[src/rtl/shift_piso_ctl.sv]
// Parallel-in/serial-out shifter with load/shift control, bit counter, DONE/OVR pulses.
// SO is available the cycle after LOAD. A LOAD during a word is refused with OVR, except on the final strobe.

function automatic int shift_piso_ctl_cw(input int n);
  int w;
  w = 0;
  for (int v = n; v > 0; v = v >> 1) w++;
  return w;
endfunction

module shift_piso_ctl #(
  parameter int WIDTH     = 8,
  parameter bit MSB_FIRST = 1'b1,
  localparam int CW       = shift_piso_ctl_cw(WIDTH)
) (
  input  logic             C,
  input  logic             RST_N,
  input  logic             LOAD,
  input  logic [WIDTH-1:0] D,
  input  logic             SHIFT_EN,
  input  logic             SI,
  output logic             SO,
  output logic             BUSY,
  output logic             DONE,
  output logic             OVR,
  output logic [CW-1:0]    BITCNT
);

  typedef enum logic {IDLE = 1'b0, SHIFT = 1'b1} state_t;

  state_t           r_state, w_state_nxt;
  logic [WIDTH-1:0] r_shreg, w_shreg_nxt, w_shifted;
  logic [CW-1:0]    r_bitcnt, w_bitcnt_nxt;
  logic             r_done, r_ovr, w_done_nxt, w_ovr_nxt;
  logic             w_last;

  generate
    if (MSB_FIRST) begin : g_msb
      assign w_shifted = {r_shreg[WIDTH-2:0], SI};
    end else begin : g_lsb
      assign w_shifted = {SI, r_shreg[WIDTH-1:1]};
    end
  endgenerate

  assign w_last = SHIFT_EN && (r_bitcnt == CW'(1));

  always_comb begin
    w_state_nxt  = r_state;
    w_shreg_nxt  = r_shreg;
    w_bitcnt_nxt = r_bitcnt;
    w_done_nxt   = 1'b0;
    w_ovr_nxt    = 1'b0;
    case (r_state)
      IDLE: begin
        if (LOAD) begin
          w_shreg_nxt  = D;
          w_bitcnt_nxt = CW'(WIDTH);
          w_state_nxt  = SHIFT;
        end else if (SHIFT_EN) begin
          w_shreg_nxt = w_shifted;
        end
      end
      SHIFT: begin
        if (SHIFT_EN) begin
          w_shreg_nxt  = w_shifted;
          w_bitcnt_nxt = r_bitcnt - CW'(1);
        end
        // Final strobe: a coincident LOAD chains the next word with no gap.
        if (w_last) begin
          w_done_nxt = 1'b1;
          if (LOAD) begin
            w_shreg_nxt  = D;
            w_bitcnt_nxt = CW'(WIDTH);
          end else begin
            w_state_nxt = IDLE;
          end
        end else if (LOAD) begin
          w_ovr_nxt = 1'b1;
        end
      end
      default: w_state_nxt = IDLE;
    endcase
  end

  always_ff @(posedge C) begin
    if (!RST_N) begin
      r_state  <= IDLE;
      r_shreg  <= '0;
      r_bitcnt <= '0;
      r_done   <= 1'b0;
      r_ovr    <= 1'b0;
    end else begin
      r_state  <= w_state_nxt;
      r_shreg  <= w_shreg_nxt;
      r_bitcnt <= w_bitcnt_nxt;
      r_done   <= w_done_nxt;
      r_ovr    <= w_ovr_nxt;
    end
  end

  assign SO     = MSB_FIRST ? r_shreg[WIDTH-1] : r_shreg[0];
  assign BUSY   = (r_state == SHIFT);
  assign DONE   = r_done;
  assign OVR    = r_ovr;
  assign BITCNT = r_bitcnt;

endmodule

[config.mk]
export PLATFORM = ihp-sg13g2
export DESIGN_NAME = shift_piso_ctl
export DESIGN_NICKNAME = d
export VERILOG_FILES = /design/src/rtl/shift_piso_ctl.sv
export SDC_FILE = /design/constraint.sdc
export NUM_CORES = 1
export LEC_CHECK = 0
export BUFFER_PORTS_ARGS = -buffer_cell sg13g2_buf_2
export CELL_PAD_IN_SITES_DETAIL_PLACEMENT = 0
export CELL_PAD_IN_SITES_GLOBAL_PLACEMENT = 2
export CORE_UTILIZATION = 35
export CTS_CLUSTER_DIAMETER = 40
export DETAILED_ROUTE_END_ITERATION = 16
export PLACE_DENSITY_LB_ADDON = 0.1
export SYNTH_ARGS = -nofsm -noshare
export SYNTH_HDL_FRONTEND = slang
export SYNTH_SLANG_ARGS = --single-unit
[constraint.sdc]
create_clock -name C -period 0.9 [get_ports C]
set_input_delay 0.135 -clock C [delete_from_list [all_inputs] [get_ports C]]
set_output_delay 0.135 -clock C [all_outputs]
set_load 0.05 [all_outputs]
==> results of run 1 <==
[power by group]
part	switching [mW]	internal, mW
clock network	0.155	0.138
registers	0.0182	0.956
logic	0.119	0.108
[registers in the layout, summed over array words and instances (netlist names)]
signal / cells
BUSY: 1
OVR: 1
r_shreg: 8
BITCNT: 4
DONE: 1
[through the flow]
| step | TNS (ps) | hold WS [ps] |
|---|---|---|
| 2_1_floorplan | 0 | 225 |
| 3_3_place_gp | 0 | 311 |
| 3_5_place_dp | 0 | 308 |
| 4_1_cts | 0 | 111 |
| 5_1_grt | -40.0 | 103 |
| 6_report | 0 | 118 |
[metal layers]
metal	up-vias	wire, um
Metal5	-	0
Metal3	2	1230
Metal4	0	7
Metal2	333	1560
Metal1	421	-
[cell usage after synthesis, types with 2 or more instances]
| cell | count | share of area (%) |
|---|---|---|
| a21oi_1 | 13 | 7.4 |
| and4_1 | 3 | 2.7 |
| buf_4 | 4 | 3.7 |
| dfrbpq_1 | 15 | 46 |
| inv_1 | 4 | 1.4 |
| mux2_1 | 2 | 2.3 |
| mux2_2 | 6 | 7.5 |
| nand2b_1 | 10 | 5.7 |
| nor2_1 | 5 | 2.3 |
| nor2b_2 | 2 | 1.6 |
| nor3_1 | 17 | 9.7 |
| o21ai_1 | 3 | 1.7 |
[path summary, 6_finish.rpt]
path / start / to / slack (ps) / cells after the start
worst max-delay path: BITCNT[1]$_SDFFE_PN0P_ / r_shreg[3]$_SDFF_PN0_ / 40 / 4
worst min-delay path: RST_N / BITCNT[3]$_SDFFE_PN0P_ / 120 / 2
worst max register to register: BITCNT[1]$_SDFFE_PN0P_ / r_shreg[3]$_SDFF_PN0_ / 40 / 4
worst min register to register: BITCNT[1]$_SDFFE_PN0P_ / BITCNT[1]$_SDFFE_PN0P_ / 330 / 2
[worst reg2reg max path, stage by stage, from the launching register on]
cell and delay [ps]:
dfrbpq_2 200, nor2_2 90, and4_2 260, nor3_1 70, nor3_1 100
[repair_timing]
item | 4_1_cts | 5_1_grt
endpoints found under the hold margin | 0 | 0
resized for setup | 0 | 4
setup endpoints to repair | 0 | 10
hold buffers | 0 | 0
[area by class of cell]
class / instances / area [um2]
tie cells: 15 / 109
fillers: 270 / 2310
clock inverters: 1 / 5.44
flip-flops and latches: 15 / 742
multi-input cells: 68 / 728
clock buffers: 7 / 59.9
repair buffers: 34 / 310
inverters: 4 / 21.8
[kinds of logic (layout without fill, tap and decap cells)]
group / count (synthesis) / in the layout / share of synthesized area (%)
compound gates: 17 / 17 / 9.83
buf+inv: 11 / 46 / 7.54
flops: 15 / 15 / 46.3
mux: 8 / 8 / 9.83
other cells: 1 / 15 / 0.457
simple gates: 43 / 43 / 26.1
==> impl_metrics.yaml, run 1 <==
synth:
  yosysSeqAreaShare_pct: 46.3
  syn_area_mm2: 0.00159
  synthFlopType: "dfrbpq_1"
  netlist_instances: 95
  ys_ff_latch: 15
  ys_warn_count: 1
  postSynthAreaPerCell_um2: 16.7
  synth_cell_types: 23
placement:
  placed_area_mm2: 0.00190
  dpl.hpwl_um: 2160
  pre_cts_ws_ps: 27.0
  io_buffer_count: 20
  place_congestion: 0.460
  dp_cells: 136
cts:
  clk_latency_ps: 190
  tritoncts.num_buffers: 5
  clk_pin_slew_ps: 40
  cts_tree: "done"
  cts_setup_buffers: 0
  cts_num_sinks: 15
  clk_path_buf_depth: 2
  htreeDepth: 2
  cts-root-buf: "buf_2"
finish:
  final_cell_mix: "28 x buf_2, 17 x nor3_1, 15 x tiehi"
  nets: 156
  fin_area_mm2: 0.00198
  syn_to_final_growth_pct: 24.5
  drive_above_1_share_pct: 31.3
  final_common_cell: "buf_2"
  final_util_pct: 46.1
  final_cell_count_no_fill: 144
  num_antenna_cells: 0
worst_setup_path:
  worstPathMaxFanout: 8
  crit_chain: "nor2_2 -> and4_2 -> nor3_1 -> nor3_1"
  crit_family: "simple AND/OR/NAND/NOR gates"
  arrival_ps: 910
  slowest_delay_ps: 260
  crit_type: "reg2reg"
  cp_common_cell: "nor3_1"
  cp_num_buf_inv: 0
  critPathCaptureType: "flip-flop"
  critPathLaunchType: "flip-flop"
  cpMaxStageDelayCell: "and4_2"
  worstPathRequired_ps: 950
die:
  tapCellCount: 0
  num_io_pins: 21
  fp-row-count: 17
  die_y_um: 102
  die_area_mm2: 0.0105
  start_util_pct: 37.0
  core_region_area_mm2: 0.00429
  fp.dieW_um: 102
timing:
  setup_ws_ps: 42.3
  skew_ps: 9.19
  min_period_over_period_pct: 95.3
  final_hold_viol_count: 0
  slew_viol_final: 0
  relSlewSlack_pct: 93.7
  drv_fanout: 0
  max_freq_mhz: 1170
  rsz0062_at_grt: "true"
  finalCriticalPeriod_ps: 858
  setup_viol: 0
  worst_slew_pin_slew_ps: 157
pwr:
  p_leak_nw: 152
  p_per_area_mw_per_mm2: 756
  power_mw: 1.49
  vdd_ir_drop_max_mv: 3.87
detailed_routing:
  routedWlPerCell_um: 19.5
  antenna_left: 0
  drt_iter0_drc: 28
  vias: 756
  drcViolationCount: 0
  wl_um: 2800
  firstDrtPassIters: 4
  viasPerCell: 5.25
worst_hold_path:
  min_path_type: "in2reg"
run_status:
  status: "completed"
global_routing:
  grt_pass1_vias: 811
  overflow: 0
  globalRoutemetal4Util_pct: 0
  antenna_found_initial: 0
  gr-usage-all-layers_pct: 4.24
  grt_max_degree: 9
  grt_util_metal3_pct: 7.13
  grt_busiest_layer: "Metal2"
  grt_pass1_wl_um: 4710
  use_metal2_pct: 10.2
run:
  drv_cap: 0
Power figures use the tool's default switching activity.
==> run 2, diff against run 1 <==
- SETUP_SLACK_MARGIN: unset -> 0.4
- clock period: 0.9 -> 0.93 ns (I/O delays scaled with it)
==> run 2 against run 1 <==
Largest power group unchanged. Clock-buffer cell count unchanged. Highest routed layer unchanged. Power is 3.8% higher. Critical endpoint is now r_shreg[6]$_SDFF_PN0_. Clock power is 2% higher. Core utilization up 9.3 points. Non-clock buffer count increased by 14. Fmax rose by 1.5%. Combinational power increased by 35%. Setup slack gained 43 ps. Design area increased by 20%. First-iteration DRC count decreased by 25%. Die area unchanged.
==> impl_metrics.yaml, run 2 (synthesis results as in run 1) <==
run_status:
  status: "completed"
finish:
  nets: 170
  largest_reg_flops: 8
  num_antenna_cells: 0
  final_cell_mix: "23 x buf_2, 16 x buf_1, 15 x tiehi"
  drive_above_1_share_pct: 44.3
  fin_area_mm2: 0.00237
  syn_to_final_growth_pct: 49.5
  final_common_cell: "buf_2"
  top_register: "r_shreg"
placement:
  io_buffer_count: 20
  dpl.hpwl_um: 2240
  placed_area_mm2: 0.00190
  place_congestion: 0.474
timing:
  finalCriticalPeriod_ps: 845
  fin_setup_tns_ps: 0
  slew_viol_final: 0
  setup_viol: 0
  max_freq_mhz: 1180
  final_hold_viol_count: 0
  skew_ps: 13.4
  drv_fanout: 0
  hold-worst-slack_ps: 116
  worst_slew_pin_slew_ps: 169
  rsz0062_at_grt: "true"
  relSlewSlack_pct: 93.3
  min_period_over_period_pct: 90.8
worst_setup_path:
  critPathLaunchType: "flip-flop"
  r2r_start: "BITCNT[0]$_SDFFE_PN0P_"
  cp_num_buf_inv: 1
  crit_type: "reg2reg"
  crit_family: "simple AND/OR/NAND/NOR gates"
  critPathCaptureType: "flip-flop"
  worstPathRequired_ps: 1000
  arrival_ps: 910
  worstPathMaxFanout: 4
  crit_chain: "nor2b_2 -> and4_2 -> buf_4 -> nor3_2 -> nor3_1"
  slowest_delay_ps: 210
  startpoint: "BITCNT[0]$_SDFFE_PN0P_"
  cpMaxStageDelayCell: "and4_2"
global_routing:
  grt_pass1_vias: 826
  gr-usage-all-layers_pct: 4.52
  grt_pass1_wl_um: 5060
  grt_max_degree: 9
  antenna_found_initial: 0
  overflow: 0
cts:
  cts-root-buf: "buf_2"
  clk_path_buf_depth: 2
  clk_latency_ps: 190
  clk_pin_slew_ps: 60
  tritoncts.num_buffers: 5
  htreeDepth: 2
  cts_tree: "done"
  cts_num_sinks: 15
die:
  die_y_um: 102
  core_region_area_mm2: 0.00429
  start_util_pct: 37.0
  die_area_mm2: 0.0105
  fp-row-count: 17
  fp.dieW_um: 102
  num_io_pins: 21
  tapCellCount: 0
detailed_routing:
  wl_um: 3220
  antenna_left: 0
  drt_iter0_drc: 21
  firstDrtPassIters: 4
  viasPerCell: 5.05
  routedWlPerCell_um: 20.4
  vias: 798
  drcViolationCount: 0
pwr:
  power_mw: 1.55
  p_per_area_mw_per_mm2: 653
  vdd_ir_drop_max_mv: 5.57
  p_leak_nw: 134
run:
  drv_cap: 0
worst_hold_path:
  min_path_type: "in2reg"
  hp-start: "RST_N"
[run 2: changes by cell type in the layout (fill, tap and decap cells not counted), sizes merged]
cell	before	now
buf	41	55
[run 2: cell type report]
type,count,area [um2]
Inverter,4,21.8
Clock buffer,7,59.9
Tie cell,15,109
Multi-Input combinational cell,68,824
Sequential cell,15,748
Clock inverter,1,5.44
Timing Repair Buffer,48,606
Fill cell,263,1910
[run 2: routing by layer]
layer,global-route usage (%),share of wire [%],vias to the layer above,wire length [um]
Metal3,7.67,45,2,1460
Metal4,0,0.65,0,21
Metal2,10.8,54,343,1740
Metal1,-,-,453,-
Metal5,0,0,-,0
[run 2: worst register-to-register path: cells and delay by family (launching register included)]
kind	cells	stage delay (ps)
flops	1	190
simple gates	4	430
buf+inv	1	120
[run 2: power by group]
part | internal, mW | switching (mW) | total [mW]
sequential | 0.926 | 0.0191 | 0.946
clock | 0.134 | 0.165 | 0.298
combinational | 0.166 | 0.141 | 0.306
total | 1.23 | 0.325 | 1.55
[run 2: repair_timing]
item,CTS,global route
resized for setup,26,17
endpoints found under the setup margin,23,23
pin swaps,2,10
setup buffers,11,7
hold buffers,0,0
[run 2: per-stage QoR]
| stage | worst slack [ps] | cells | util (%) |
|---|---|---|---|
| 3_5_place_dp | 25.5 | 132 | 44.3 |
| 5_1_grt | 37.3 | 158 | 55.4 |
| 4_1_cts | 101 | 151 | 51.1 |
| 3_3_place_gp | 77.3 | 132 | 44.3 |
| 2_1_floorplan | 53.4 | 109 | - |
| 6_report | 85.4 | 158 | 55.4 |
[run 2: final timing paths]
path              depth (start not counted)  slack, ps                endpoint
hold / removal                            2        120  BITCNT[3]$_SDFFE_PN0P_
setup / recovery                          5         90   r_shreg[6]$_SDFF_PN0_
setup reg to reg                          5         90   r_shreg[6]$_SDFF_PN0_
hold reg to reg                           3        410  BITCNT[1]$_SDFFE_PN0P_
==> run 3, diff against run 2 <==
- clock period: 0.93 -> 0.9 ns (I/O delays scaled with it)
==> run 3 against run 2 <==
Critical path depth is 1 lower. Global-route usage is 0.060 points lower. Fmax is 2.2% lower. Largest cell class unchanged.
==> impl_metrics.yaml, run 3 (synthesis results as in run 1) <==
run_status:
  status: "completed"
worst_hold_path:
  whs_path_depth: 2
  hold_end: "BITCNT[3]$_SDFFE_PN0P_"
  hp-start: "RST_N"
  min_path_type: "in2reg"
pwr:
  seq_power_share_pct: 61.0
  power_mw: 1.60
  clockPowerShare_pct: 19.0
  vdd_ir_drop_max_mv: 3.96
  p_int_mw: 1.27
  p_per_area_mw_per_mm2: 669
  p_leak_nw: 133
  p_sw_share_pct: 20.7
  share_comb_of_total_power_pct: 20.1
  power_switching_uw: 332
finish:
  largest_reg_flops: 8
  final_cell_count_no_fill: 160
  num_antenna_cells: 0
  fin_area_mm2: 0.00240
  drive_above_1_share_pct: 40.0
  top_register: "r_shreg"
  final_cell_mix: "22 x buf_2, 21 x buf_1, 15 x tiehi"
  final_common_cell: "buf_2"
  nets: 172
  syn_to_final_growth_pct: 50.9
detailed_routing:
  wl_metal3_um: 1450
  viasPerCell: 5.10
  wl_metal4_um: 78
  antenna_left: 0
  drcViolationCount: 0
  wl_metal2_um: 1830
  routedWlPerCell_um: 21.0
  drt_iter0_drc: 48
  vias: 816
  wl_um: 3360
  firstDrtPassIters: 4
worst_setup_path:
  worstPathMaxFanout: 8
  r2r.worst_path.cells: 4
  crit_type: "reg2reg"
  cp_common_cell: "nor3_1"
  critPathCaptureType: "flip-flop"
  worstPathRequired_ps: 960
  cpMaxStageDelayCell: "and4_2"
  r2r_start: "BITCNT[0]$_SDFFE_PN0P_"
  slowest_delay_ps: 280
  crit_chain: "nor2b_2 -> and4_2 -> nor3_1 -> nor3_1"
  startpoint: "BITCNT[0]$_SDFFE_PN0P_"
  r2r_slack_ps: 40
  rr_endpoint: "r_shreg[0]$_SDFF_PN0_"
  critPathLaunchType: "flip-flop"
  arrival_ps: 920
placement:
  placed_area_mm2: 0.00193
  dp_cells: 133
  pre_cts_ws_ps: 70.2
  place_congestion: 0.471
  dpl.hpwl_um: 2240
  io_buffer_count: 20
timing:
  setup_viol: 0
  max_freq_mhz: 1160
  worst_slew_pin_slew_ps: 203
  drv_fanout: 0
  finalCriticalPeriod_ps: 864
  slew_viol_final: 0
  setup_ws_ps: 36.1
  relSlewSlack_pct: 91.9
  rsz0062_at_grt: "true"
  hold-worst-slack_ps: 117
  final_hold_viol_count: 0
  min_period_over_period_pct: 96.0
  skew_ps: 11.5
global_routing:
  overflow: 0
  grt_pass1_wl_um: 4990
  grt_max_degree: 9
  grt_pass1_vias: 850
  gr-usage-all-layers_pct: 4.46
  antenna_found_initial: 0
cts:
  htreeDepth: 2
  tritoncts.num_buffers: 5
  clk_path_buf_depth: 2
  cts_num_sinks: 15
  clk_latency_ps: 190
  cts_tree: "done"
  clk_pin_slew_ps: 60
  hold_buffers: 0
  cts-root-buf: "buf_2"
die:
  num_io_pins: 21
  fp-row-count: 17
  start_util_pct: 37.0
  die_y_um: 102
  fp.dieW_um: 102
  tapCellCount: 0
  core_region_area_mm2: 0.00429
  die_area_mm2: 0.0105
run:
  drv_cap: 0
-- run 3: changes by cell type in the layout (fill, tap and decap cells not counted), sizes merged --
cell | previous run | this run
buf | 55 | 57
-- run 3: per-stage QoR --
stage               utilization (%)  TNS, ps
floorplan                         -        0
global placement               44.9        0
detailed placement             44.9        0
CTS                            50.6        0
global route                   55.9    -24.0
finish                         55.9        0
-- run 3: layout make-up --
type | instances | area [um2]
clock buffers | 7 | 59.9
flip-flops and latches | 15 | 746
inverters | 4 | 21.8
fillers | 262 | 1890
clock inverters | 1 | 5.44
multi-input cells | 68 | 806
tie cells | 15 | 109
repair buffers | 50 | 648
-- run 3: power by group through the flow --
stage          combinational [mW]  sequential (mW)  clock, mW
4_1_cts                     0.268            0.978      0.316
2_1_floorplan               0.135             1.02          0
5_1_grt                     0.346            0.978      0.349
6_report                    0.321            0.977      0.304
3_5_place_dp                0.231            0.990          0
3_3_place_gp                0.231            0.989          0
-- run 3: worst max path at each step --
stage / to / slack, ps / depth (start not counted)
3_5_place_dp: r_shreg[7]$_SDFF_PN0_ / 70 / 4
3_3_place_gp: BITCNT[2]$_SDFFE_PN0P_ / 70 / 5
4_1_cts: BITCNT[0] / 90 / 2
2_1_floorplan: r_shreg[0]$_SDFF_PN0_ / 20 / 5
6_report: r_shreg[0]$_SDFF_PN0_ / 40 / 4
5_1_grt: r_shreg[0]$_SDFF_PN0_ / -20 / 4
-- run 3: routing by layer --
layer / vias to the layer above / GRT usage [%] / part of all wire, %
Metal1: 455 / - / -
Metal3: 13 / 7.30 / 43
Metal4: 0 / 0 / 2.3
Metal5: - / 0 / 0
Metal2: 348 / 11.0 / 54
-- run 3: what timing repair did --
item / CTS / global route
setup buffers: 7 / 12
gates resized for setup: 24 / 16
pin swaps: 2 / 4
setup endpoints to repair: 23 / 23
-- run 3: critical path, delay by kind of cell (launching register included) --
kind             cells  cell delay (ps)
flip-flops           1              190
AND/OR/NAND/NOR      4              560
